File: src/rtl/tvip_axi_sample_pkg.sv
// Shared constants, types and helpers for the sample-environment latency FIFO.
package tvip_axi_sample_pkg;

    localparam int DEFAULT_DATA_WIDTH    = 32;
    localparam int DEFAULT_DEPTH         = 4;
    localparam int DEFAULT_LATENCY_WIDTH = 8;
    localparam int STATS_COUNTER_WIDTH   = 32;

    typedef logic [DEFAULT_LATENCY_WIDTH-1:0] tvip_axi_sample_latency;
    typedef logic [STATS_COUNTER_WIDTH-1:0]   stats_counter_t;

    function automatic stats_counter_t stats_sat_inc(input stats_counter_t value);
        return (&value) ? value : value + STATS_COUNTER_WIDTH'(1);
    endfunction

endpackage

File: src/rtl/tvip_axi_sample_latency_timer.sv
// Per-entry hold timer: loaded at push, counts down to zero and stays there.
module tvip_axi_sample_latency_timer
    import tvip_axi_sample_pkg::*;
#(
    parameter int LATENCY_WIDTH = DEFAULT_LATENCY_WIDTH
) (
    input  logic                     i_clk,
    input  logic                     i_rst,
    input  logic                     i_load,
    input  logic [LATENCY_WIDTH-1:0] i_latency,
    output logic                     o_expired
);

    // One extra bit: the load value is latency+1 so a beat is never visible in its push cycle.
    logic [LATENCY_WIDTH:0] timer_q, timer_d;

    always_comb begin
        // NOTE: default first so every path assigns timer_d and no latch is inferred.
        timer_d = timer_q;
        if (i_load) begin
            timer_d = (LATENCY_WIDTH+1)'(i_latency) + (LATENCY_WIDTH+1)'(1);
        end else if (timer_q != '0) begin
            timer_d = timer_q - (LATENCY_WIDTH+1)'(1);
        end
    end

    // NOTE: sequential state uses non-blocking assignments only.
    always_ff @(posedge i_clk or posedge i_rst) begin
        if (i_rst) begin
            timer_q <= '0;
        end else begin
            timer_q <= timer_d;
        end
    end

    assign o_expired = (timer_q == '0);

endmodule

File: src/rtl/tvip_axi_sample_latency_fifo.sv
// Elastic valid/ready buffer that holds each beat a programmable number of cycles, in order.
// Optional statistics outputs are enabled by defining TVIP_AXI_SAMPLE_LATENCY_STATS_EN.
module tvip_axi_sample_latency_fifo
    import tvip_axi_sample_pkg::*;
#(
    parameter int DATA_WIDTH    = DEFAULT_DATA_WIDTH,
    parameter int DEPTH         = DEFAULT_DEPTH,
    parameter int LATENCY_WIDTH = DEFAULT_LATENCY_WIDTH
) (
    input  logic                         i_clk,
    input  logic                         i_rst,
    input  logic                         i_enable,
    input  logic [LATENCY_WIDTH-1:0]     i_latency,
    input  logic                         i_valid,
    output logic                         o_ready,
    input  logic [DATA_WIDTH-1:0]        i_d,
    output logic                         o_valid,
    input  logic                         i_ready,
    output logic [DATA_WIDTH-1:0]        o_d,
    output logic [$clog2(DEPTH+1)-1:0]   o_count
`ifdef TVIP_AXI_SAMPLE_LATENCY_STATS_EN
    ,
    output logic [$clog2(DEPTH+1)-1:0]   o_max_count,
    output logic [STATS_COUNTER_WIDTH-1:0] o_hold_cycles
`endif
);

    localparam int CW = $clog2(DEPTH+1);
    localparam int PW = (DEPTH > 1) ? $clog2(DEPTH) : 1;
    localparam logic [CW-1:0] FULL_COUNT = CW'(DEPTH);
    localparam logic [PW-1:0] LAST_PTR   = PW'(DEPTH-1);

    logic [DATA_WIDTH-1:0] mem_q [DEPTH];
    logic [PW-1:0]         wr_ptr_q, wr_ptr_d;
    logic [PW-1:0]         rd_ptr_q, rd_ptr_d;
    logic [CW-1:0]         count_q, count_d;
    logic [DEPTH-1:0]      expired;
    logic [DEPTH-1:0]      load;
    logic                  fifo_ready, fifo_valid, push, pop;

    function automatic logic [PW-1:0] ptr_inc(input logic [PW-1:0] ptr);
        return (ptr == LAST_PTR) ? '0 : ptr + PW'(1);
    endfunction

    for (genvar i = 0; i < DEPTH; i++) begin : g_timer
        assign load[i] = push && (wr_ptr_q == PW'(i));

        tvip_axi_sample_latency_timer #(
            .LATENCY_WIDTH (LATENCY_WIDTH)
        ) u_timer (
            .i_clk     (i_clk),
            .i_rst     (i_rst),
            .i_load    (load[i]),
            .i_latency (i_latency),
            .o_expired (expired[i])
        );
    end

    // Full blocks push even when the head leaves this cycle: no ready path from i_ready.
    always_comb begin
        fifo_ready = (count_q != FULL_COUNT);
        fifo_valid = (count_q != '0) && expired[rd_ptr_q];
        push       = i_enable && i_valid && fifo_ready;
        pop        = i_enable && fifo_valid && i_ready;

        o_ready = i_enable ? fifo_ready       : i_ready;
        o_valid = i_enable ? fifo_valid       : i_valid;
        o_d     = i_enable ? mem_q[rd_ptr_q]  : i_d;
        o_count = count_q;
    end

    always_comb begin
        wr_ptr_d = push ? ptr_inc(wr_ptr_q) : wr_ptr_q;
        rd_ptr_d = pop  ? ptr_inc(rd_ptr_q) : rd_ptr_q;
        unique case ({push, pop})
            2'b10:   count_d = count_q + CW'(1);
            2'b01:   count_d = count_q - CW'(1);
            default: count_d = count_q;
        endcase
    end

    always_ff @(posedge i_clk or posedge i_rst) begin
        if (i_rst) begin
            wr_ptr_q <= '0;
            rd_ptr_q <= '0;
            count_q  <= '0;
        end else begin
            wr_ptr_q <= wr_ptr_d;
            rd_ptr_q <= rd_ptr_d;
            count_q  <= count_d;
        end
    end

    // NOTE: storage is reset so o_d is defined (zero) after reset; drop the reset only if that is relaxed.
    always_ff @(posedge i_clk or posedge i_rst) begin
        if (i_rst) begin
            for (int i = 0; i < DEPTH; i++) begin
                mem_q[i] <= '0;
            end
        end else if (push) begin
            mem_q[wr_ptr_q] <= i_d;
        end
    end

`ifdef TVIP_AXI_SAMPLE_LATENCY_STATS_EN
    logic [CW-1:0]  max_count_q;
    stats_counter_t hold_cycles_q;

    always_ff @(posedge i_clk or posedge i_rst) begin
        if (i_rst) begin
            max_count_q   <= '0;
            hold_cycles_q <= '0;
        end else begin
            if (count_d > max_count_q) begin
                max_count_q <= count_d;
            end
            if ((count_q != '0) && !fifo_valid) begin
                hold_cycles_q <= stats_sat_inc(hold_cycles_q);
            end
        end
    end

    assign o_max_count   = max_count_q;
    assign o_hold_cycles = hold_cycles_q;
`endif

    // Switching mode with beats in flight would strand or duplicate them.
    enable_change_only_when_empty: assert property (
        @(posedge i_clk) disable iff (i_rst) !$stable(i_enable) |-> (count_q == '0)
    );

endmodule
File: config.mk
export PLATFORM = asap7
export DESIGN_NAME = tvip_axi_sample_latency_fifo
export DESIGN_NICKNAME = d
export VERILOG_FILES = /design/src/rtl/tvip_axi_sample_pkg.sv /design/src/rtl/tvip_axi_sample_latency_timer.sv /design/src/rtl/tvip_axi_sample_latency_fifo.sv
export SDC_FILE = /design/constraint.sdc
export NUM_CORES = 1
export LEC_CHECK = 0
export ABC_AREA = 1
export BUFFER_PORTS_ARGS = -buffer_cell BUFx4_ASAP7_75t_R
export CAP_MARGIN = 20
export CORE_ASPECT_RATIO = 1.75
export CORE_MARGIN = 3
export CORE_UTILIZATION = 60
export CORNER = WC
export CTS_CLUSTER_DIAMETER = 30
export DETAILED_ROUTE_END_ITERATION = 16
export GPL_TIMING_DRIVEN = 0
export PLACE_DENSITY = 0.81
export SLEW_MARGIN = 0
export SYNTH_ARGS = -nofsm -noshare
export SYNTH_HDL_FRONTEND = slang
export SYNTH_SLANG_ARGS = --single-unit
File: constraint.sdc
# times in ps, capacitances in fF
create_clock -name i_clk -period 1187 [get_ports i_clk]
set_clock_uncertainty 15 [all_clocks]
set_input_delay 118.7 -clock i_clk [delete_from_list [all_inputs] [get_ports i_clk]]
set_output_delay 118.7 -clock i_clk [all_outputs]
set_load 2 [all_outputs]
; Word level (Yosys, flattened, before mapping)
; Cells that the tools add are included.
[word_totals]
regBits = 171
input_bits = 45
wordCells = 80
[op_classes]
n_addsub = 9
order_cmp = 4
n_eq_ne = 7
mux = 22
n_bitwise = 2
n_reduce_logical = 25
[op_table]
columns = op, n
row1 = $bwmux 128, 1
row2 = $mux 32, 4
row3 = $mux 9, 8
row4 = $bmux 32 s2, 1
row5 = $demux 32 s2, 1
row6 = $logic_not 9->1, 4
row7 = $reduce_bool 9->1, 4
row8 = $sub 9x1->9 const B, 4
row9 = $logic_and 1x1->1, 10
row10 = $reduce_bool 2->1, 5
row11 = $add 8x1->9 const B, 1
row12 = $eq 2x2->1 const B, 4
row13 = $ge 3x3->1 const B, 2
row14 = $not 2->3, 2
row15 = $pmux 3 s2, 1
row16 = $add 2x1->2 const B, 2
row17 = $eq 2x1->1 const B, 2
row18 = $mux 2, 2
row19 = $add 3x1->3 const B, 1
row20 = $lt 2x3->1 const B, 1
row21 = $lt 3x1->1 const B, 1
row22 = $mux 1, 3
row23 = $ne 3x3->1 const B, 1
row24 = $reduce_bool 3->1, 1
row25 = other kinds (3), 3

; Depth between registers and ports, before layout
; Gate-level depths: netlist (run 1).
[logic_depth]
ltp_word = 8
mapped_depth = 11
ltp_nobuf = 11

; By module
; From an unflattened synthesis (run 1), not the netlist that was laid out.
[hier_totals]
hier_cells = 1157
area_unflattened_um2 = 154.767
[by_module_without_submodules]
columns = mod, instances, cells_each, area_per_inst_um2, seq_area_each_um2
row1 = tvip_axi_sample_latency_fifo, 1, 797, 109.685, 51.176
row2 = tvip_axi_sample_latency_timer, 4, 90, 11.270, 3.412

; Worst setup path before layout (run 1)
; Ideal clock, no wire load.
[synth_timing]
kind = register to output
startpoint = register rd_ptr_q[0]
endpoint = output o_d[15]
t_arrival_ps = 374.7
required_time_ps = 1053.3
path_slack_ps = 678.6
path_stages_with_launch = 9
path_cell_list = DFFASRHQNx1 -> BUFx2 -> INVx1 -> BUFx2 -> BUFx2 -> AO21x1 -> OA21x2 -> NOR2x1 -> AO21x1
[synth_between]
elab_chain_len = 5
[synth_rtl]
columns = item, line
row1 = start: declaration, tvip_axi_sample_latency_fifo.sv:35  ; logic [PW-1:0] rd_ptr_q, rd_ptr_d;
row2 = start signal: assignment, tvip_axi_sample_latency_fifo.sv:89  ; rd_ptr_q <= rd_ptr_d;
row3 = $not 2->3 (not written as such), tvip_axi_sample_latency_fifo.sv:68  ; o_d = i_enable ? mem_q[rd_ptr_q] : i_d;
row4 = $bmux 32 s2, tvip_axi_sample_latency_fifo.sv:68
row5 = $mux 32 (not written as such) (2 in series), tvip_axi_sample_latency_fifo.sv:68
row6 = $mux 32, tvip_axi_sample_latency_fifo.sv:68
row7 = end: declaration, tvip_axi_sample_latency_fifo.sv:19  ; output logic [DATA_WIDTH-1:0] o_d,
; No other way between the ends. The select of a mux whose other input is x is not followed.

; Final worst setup path (run 1)
[layout_timing]
startpoint = register rd_ptr_q[1]
endpoint = output o_d[21]
; The elaborated chain is that of the path after synthesis.

==> run metrics, run 1 <==
Cell variety after synth 33; Final #Nets ~1300; I/O pin cnt a little over 80; DP HPWL ~2.3 mm; Max transition margin 0.620; leading cell types in the layout, fill and taps excluded AO21x1, DFFASRHQNx1, TIEHIx1; top post-synthesis cells by area DFFASRHQNx1, AO21x1, NOR2x1; TritonCTS Buffers 17; setup violation total in the final timing report 0; WL final roughly 3.1 mm; Register Area approximately 65 µm²; total chip power 795 µW; worst skew pair latency 127 ps; share of layout cells above drive strength 1 0.279; FF+latch count, synth about 170; FFs w/ async S/R, synth 1.00; Pins Over Slew Limit 0; Total GRT Usage 0.0841; Initial Util 0.614; Syn Area/Cell 0.143 µm²; Period Utilization, post-route 0.633; Power Density just under 5000 nW/µm²; Synth Instances roughly 960; WP data required approximately 1100 ps; RSZ-0062 raised after global routing no; Yosys top cell area share 0.470; cell accounting for the most synthesized area DFFASRHQNx1; most common cell after layout, fill and taps aside AO21x1; Final Instance Area between 150 and 200 µm²; CTS sink count approximately 170; run status completed; n_diodes 0; Die Wd between 15 and 20 µm; DRT Pass-1 Iters 4; largest net degree at the start of global routing 40; grt ovf 0; wire length on M3 1.71 mm; Yosys warnings 1; Max-Cap Viols 0; crit path time final between 700 and 800 ps; Hold Vio Cnt, Final 0; Setup CP Type register to output pin; wire per inst approximately 2.2 µm; Clock transition at path regs 24 ps; GPL Wtd Cong ~0.56; H-tree depth 4; worst slew pin tran 122 ps; placed instance area ~160 µm²; Remaining DRCs 0; # port buffers slightly above 80; Lkg Pwr 1.54 µW; hold depth 2; via count approximately 9800; CTS Buffer Depth 2; CTS root buf BUFx4; post-route ant nets 0; vias per inst about 7; Synth Cell Area between 100 and 150 µm²; Setup crit start kind register; area of the multi-input gates around 65 µm²; fmax ~1.3 GHz; Die Area 455 µm²; hold crit path type primary input to register; Seq/Total Area, Yosys 0.470; Cell Rows 73; first-pass GRT wire length between 4 and 5 mm; DR WL M4 355 µm; # fillers 1167; Post-CTS Resized 0; Die Ht ~26 µm; prevailing post-synth register cell DFFASRHQNx1; Layout area overhead 19.3%; worst-path maximum fanout 10; vias in the first global route 8973; core box area 225 µm²; initial drt markers 245; Critical Path End Type output pin; Reg2Reg Setup Slack between 600 and 700 ps; Reg2Reg Depth 11; CTS tree built; maximum vdd drop between 1000 and 1500 µV; DRT M2 WL 946 µm; Arrival @ worst endpoint ~620 ps
[critical path: stages (launching register included)]
cell and delay (ps):
DFFASRHQNx1 138, INVx1 80, BUFx2 74, AO21x1 35, AO21x1 24, OA21x2 33
NOR2x1 14, AO21x1 44, BUFx4 46
[flip-flops by register name, summed over array words and instances (netlist names)]
signal / cells
mem_q: 128
g_timer.u_timer.timer_q: 36
o_count: 3
rd_ptr_q: 2
wr_ptr_q: 2
[where the power goes]
part	switching [µW]	internal [µW]	total (µW)
registers	51.6	233	285
clock network	47.0	66.6	114
logic	171	225	397
[logic make-up (layout without fill, tap and decap cells)]
logic type | Yosys count | in the layout | synth area share
AO/OA/AOI/OAI | 362 | 362 | 0.249
AND/OR/NAND/NOR | 295 | 295 | 0.198
flip-flops | 171 | 171 | 0.470
buffers and inverters | 115 | 233 | 0.0605
XOR/XNOR | 19 | 19 | 0.0221
other | 1 | 171 | 0.000317
[cells in the mapped netlist (all sizes together), types with 2 or more instances]
| cell type | count |
|---|---|
| AOI22 | 2 |
| OR3 | 4 |
| XNOR2 | 2 |
| OAI21 | 7 |
| NOR2 | 162 |
| INV | 44 |
| AOI21 | 10 |
| AO21 | 247 |
| OA211 | 6 |
| DFFASRHQN | 171 |
| AO221 | 8 |
| NAND2 | 66 |
| OA21 | 74 |
| AND3 | 9 |
| NAND3 | 8 |
| XOR2 | 17 |
| AND2 | 45 |
| AO32 | 6 |
| BUF | 71 |
[layout make-up]
class	count	share of cell area
Tap cell	146	0.0259
Inverter	44	0.0128
Multi-Input combinational cell	676	0.393
Clock inverter	4	0.00186
Timing Repair Buffer	86	0.0585
Clock buffer	28	0.0301
Tie cell	171	0.0455
Sequential cell	171	0.394
Buffer	71	0.0382
[layer usage]
layer,vias up,share of wire,GRT usage
M1,3585,-,-
M2,5417,0.30,0.170
M3,676,0.55,0.187
M4,91,0.11,0.0214
M5,0,0.038,0.0277
M6,0,0,0
M7,-,0,0
[stage by stage]
step / setup slack [ps] / TNS [ps] / std cells / utilization / hold slack (ps)
after CTS: 433 / 0 / 1396 / 0.732 / 1.13
final: 436 / 0 / 1397 / 0.732 / 23.2
after floorplan: 232 / 0 / 1133 / - / 65.4
after global placement: -30.0 / -3346 / 1360 / 0.703 / 68.4
after global routing: 411 / 0 / 1397 / 0.732 / 14.7
after detailed placement: 577 / 0 / 1364 / 0.709 / 69.9
[final timing paths]
check	startpoint	to
max	rd_ptr_q[1]	o_d[21]
min	i_d[8]	mem_q[8]
max reg2reg	g_timer[3].u_timer.timer_q[1]	o_count[1]
min reg2reg	g_timer[1].u_timer.timer_q[1]	g_timer[1].u_timer.timer_q[1]
max in group asynchronous	i_rst	mem_q[54]
min in group asynchronous	i_rst	g_timer[3].u_timer.timer_q[2]
[timing repair]
item,4_1_cts,5_1_grt
setup buffers,0,0
hold endpoints to repair,0,9
hold buffers,0,1
No activity file was read; power rests on OpenSTA's default activity.
==> run 2, diff against run 1 <==
CORE_UTILIZATION = 55   (was 60)
PLACE_DENSITY = 0.79   (was 0.81)
clock period = 681 ps   (was 1187 ps; I/O delays follow)
==> run 2 against run 1 <==
- power rose by 74%
- first-iteration DRC count up 2.4%
- die area grew 6.4%
- combinational power increased by 77%
- global-route usage fell by 0.27 points
- wire length grew 4.4%
- worst hold slack lost 13 ps
- cell count increased by 6.4%
==> run metrics, run 2 (synthesis results as in run 1) <==
fin worst setup slack 23.1 ps (-413 ps); first-pass GRT wire length 5.06 mm (+4.1%); Power Density 8130 nW/µm² (+68%); grt ovf 0 (unchanged); Remaining DRCs 0 (unchanged); critical path's largest stage delay 81 ps (-57 ps); CTS root buf BUFx4; setup violation total in the final timing report 0 (unchanged); post-route ant nets 0 (unchanged); most common cell after layout, fill and taps aside AO21x1; Period Utilization, post-route 0.966; worst slew pin tran 130 ps (+8.05 ps); Total GRT Usage 0.0814 (-0.00267); Clock transition at path regs 24 ps (about the same); GPL Wtd Cong 0.562 (+0.37%); largest net degree at the start of global routing 54 (+35%); via count 10200 (+4.1%); Reg2Reg Setup Slack 147 ps (-500 ps); CTS Buffer Depth 2 (unchanged); share of layout cells above drive strength 1 0.325 (+0.0464); vias in the first global route 9506 (+5.9%); RR Endpoint o_count[1]; # port buffers 81 (unchanged); CP max stage cell DFFASRHQNx1; DR WL M4 388 µm (+9.3%); maximum vdd drop 2980 µV (+110%); wire length on M3 1.73 mm (+1.3%); Register Area 64.8 µm² (unchanged); worst r2r src g_timer[3].u_timer.timer_q[1]; n_diodes 0 (unchanged); Top reg by flops mem_q; vias per inst 6.84 (-2.2%); initial drt markers 251 (+2.4%); post-place setup slack 113 ps (-463 ps); Hold Vio Cnt, Final 0 (unchanged); core box area 245 µm² (+9.0%); H-tree depth 4 (unchanged); CP top delay family buffers and inverters; I/O pin cnt 82 (unchanged); Reg2Reg Depth 11 (unchanged); Critical Path End Type output pin; most frequent cell on the critical path AO21x1; wire per inst 2.20 µm (-1.8%); WP data required 598 ps (-455 ps); Max-Cap Viols 0 (unchanged); Setup crit start kind register; RSZ-0062 raised after global routing no; CTS tree built; hold crit path type primary input to asynchronous set/reset pin; Setup CP Type register to output pin; fmax between 1.5 and 2 GHz; worst-path maximum fanout 10 (unchanged); top layer in use M5; total chip power 1380 µW (+74%); leading cell types in the layout, fill and taps excluded AO21x1, DFFASRHQNx1, TIEHIx1; Die Area 484 µm² (+6.4%); WL final 3.27 mm (+4.4%); # fillers 1272 (+9.0%); crit path time final 658 ps; Die Wd 18.0 µm (+2.9%); Arrival @ worst endpoint 575 ps (-43 ps); Die Ht 26.9 µm (+3.4%); Max transition margin 0.595 (-0.0251); DP HPWL 2.35 mm (+0.36%); Final #Nets 1366 (+6.5%); cell chain of the critical path BUFx2, BUFx2, BUFx3, AO21x1, AO21x1, OA21x2, NOR2x1, AO21x1, BUFx4; DRT Pass-1 Iters 4 (unchanged); final setup TNS 0 ps (unchanged); TritonCTS Buffers 17 (unchanged); Pins Over Slew Limit 0 (unchanged); worst skew pair latency 127 ps (about the same); worst path bufs/invs 4 (+1); area of the multi-input gates 64.6 µm² (unchanged); DRT M2 WL 1.04 mm (+9.4%); max FFs per register 128 (unchanged); Initial Util 0.563 (-0.0509); run status completed; CTS sink count 171 (unchanged); Cell Rows 76 (+4.1%); Layout area overhead 23.5%; Lkg Pwr 1.61 µW (+4.5%)
## run 2: changes by cell type in the layout (fill, tap and decap cells not counted), moves of 2 or more
cell     change
BUFx16f      -2
BUFx2       +78
BUFx3        +8
BUFx8        -3
INVx1        -2
INVx2        +2
INVx3        +3
INVx4        -2
## run 2: power breakdown
part	leakage (µW)	internal, µW	switching, µW	total, µW
combinational	1.10	399	303	704
clock	0.0924	103	82.2	185
sequential	0.419	406	88.3	495
## run 2: metrics by stage
step / utilization / cells / hold slack, ps / instance area (µm²)
floorplan: - / 1133 / 63.7 / 145
global placement: 0.645 / 1366 / 68.1 / 158
detailed placement: 0.650 / 1369 / 69.3 / 159
CTS: 0.694 / 1483 / 0.600 / 170
global route: 0.695 / 1486 / 4.28 / 170
finish: 0.695 / 1486 / 10.7 / 170
## run 2: layout make-up
type | count | share of cell area
plain buffers | 71 | 0.0376
clock buffers | 26 | 0.0256
clock inverters | 6 | 0.00257
inverters | 44 | 0.0127
multi-input cells | 676 | 0.380
flip-flops and latches | 171 | 0.381
well taps | 152 | 0.0260
tie cells | 171 | 0.0439
repair buffers | 169 | 0.0913
## run 2: how the worst max path moves through the flow
stage          depth (start not counted)        start                             to
2_1_floorplan                         11   o_count[0]  g_timer[2].u_timer.timer_q[3]
3_3_place_gp                           2        i_rst                      mem_q[50]
3_5_place_dp                           8  rd_ptr_q[1]                        o_d[21]
4_1_cts                                8  rd_ptr_q[1]                        o_d[21]
5_1_grt                                9  rd_ptr_q[0]                        o_d[25]
6_report                               9  rd_ptr_q[0]                        o_d[25]
## run 2: layer usage
layer	GRT usage	vias up
M7	0	-
M6	0	0
M5	0.0262	0
M4	0.0249	73
M3	0.177	714
M2	0.166	5628
M1	-	3751
## run 2: timing repair
action                                  in CTS  in global routing
endpoints found under the setup margin      32                 31
setup buffers                                0                  2
hold buffers                                82                  1
resized for setup                            8                  2
hold endpoints to repair                   174                  4
## run 2: worst min-delay path: stages
cell	delay, ps
BUFx2	23
BUFx4	37
BUFx2	34
INVx6	36
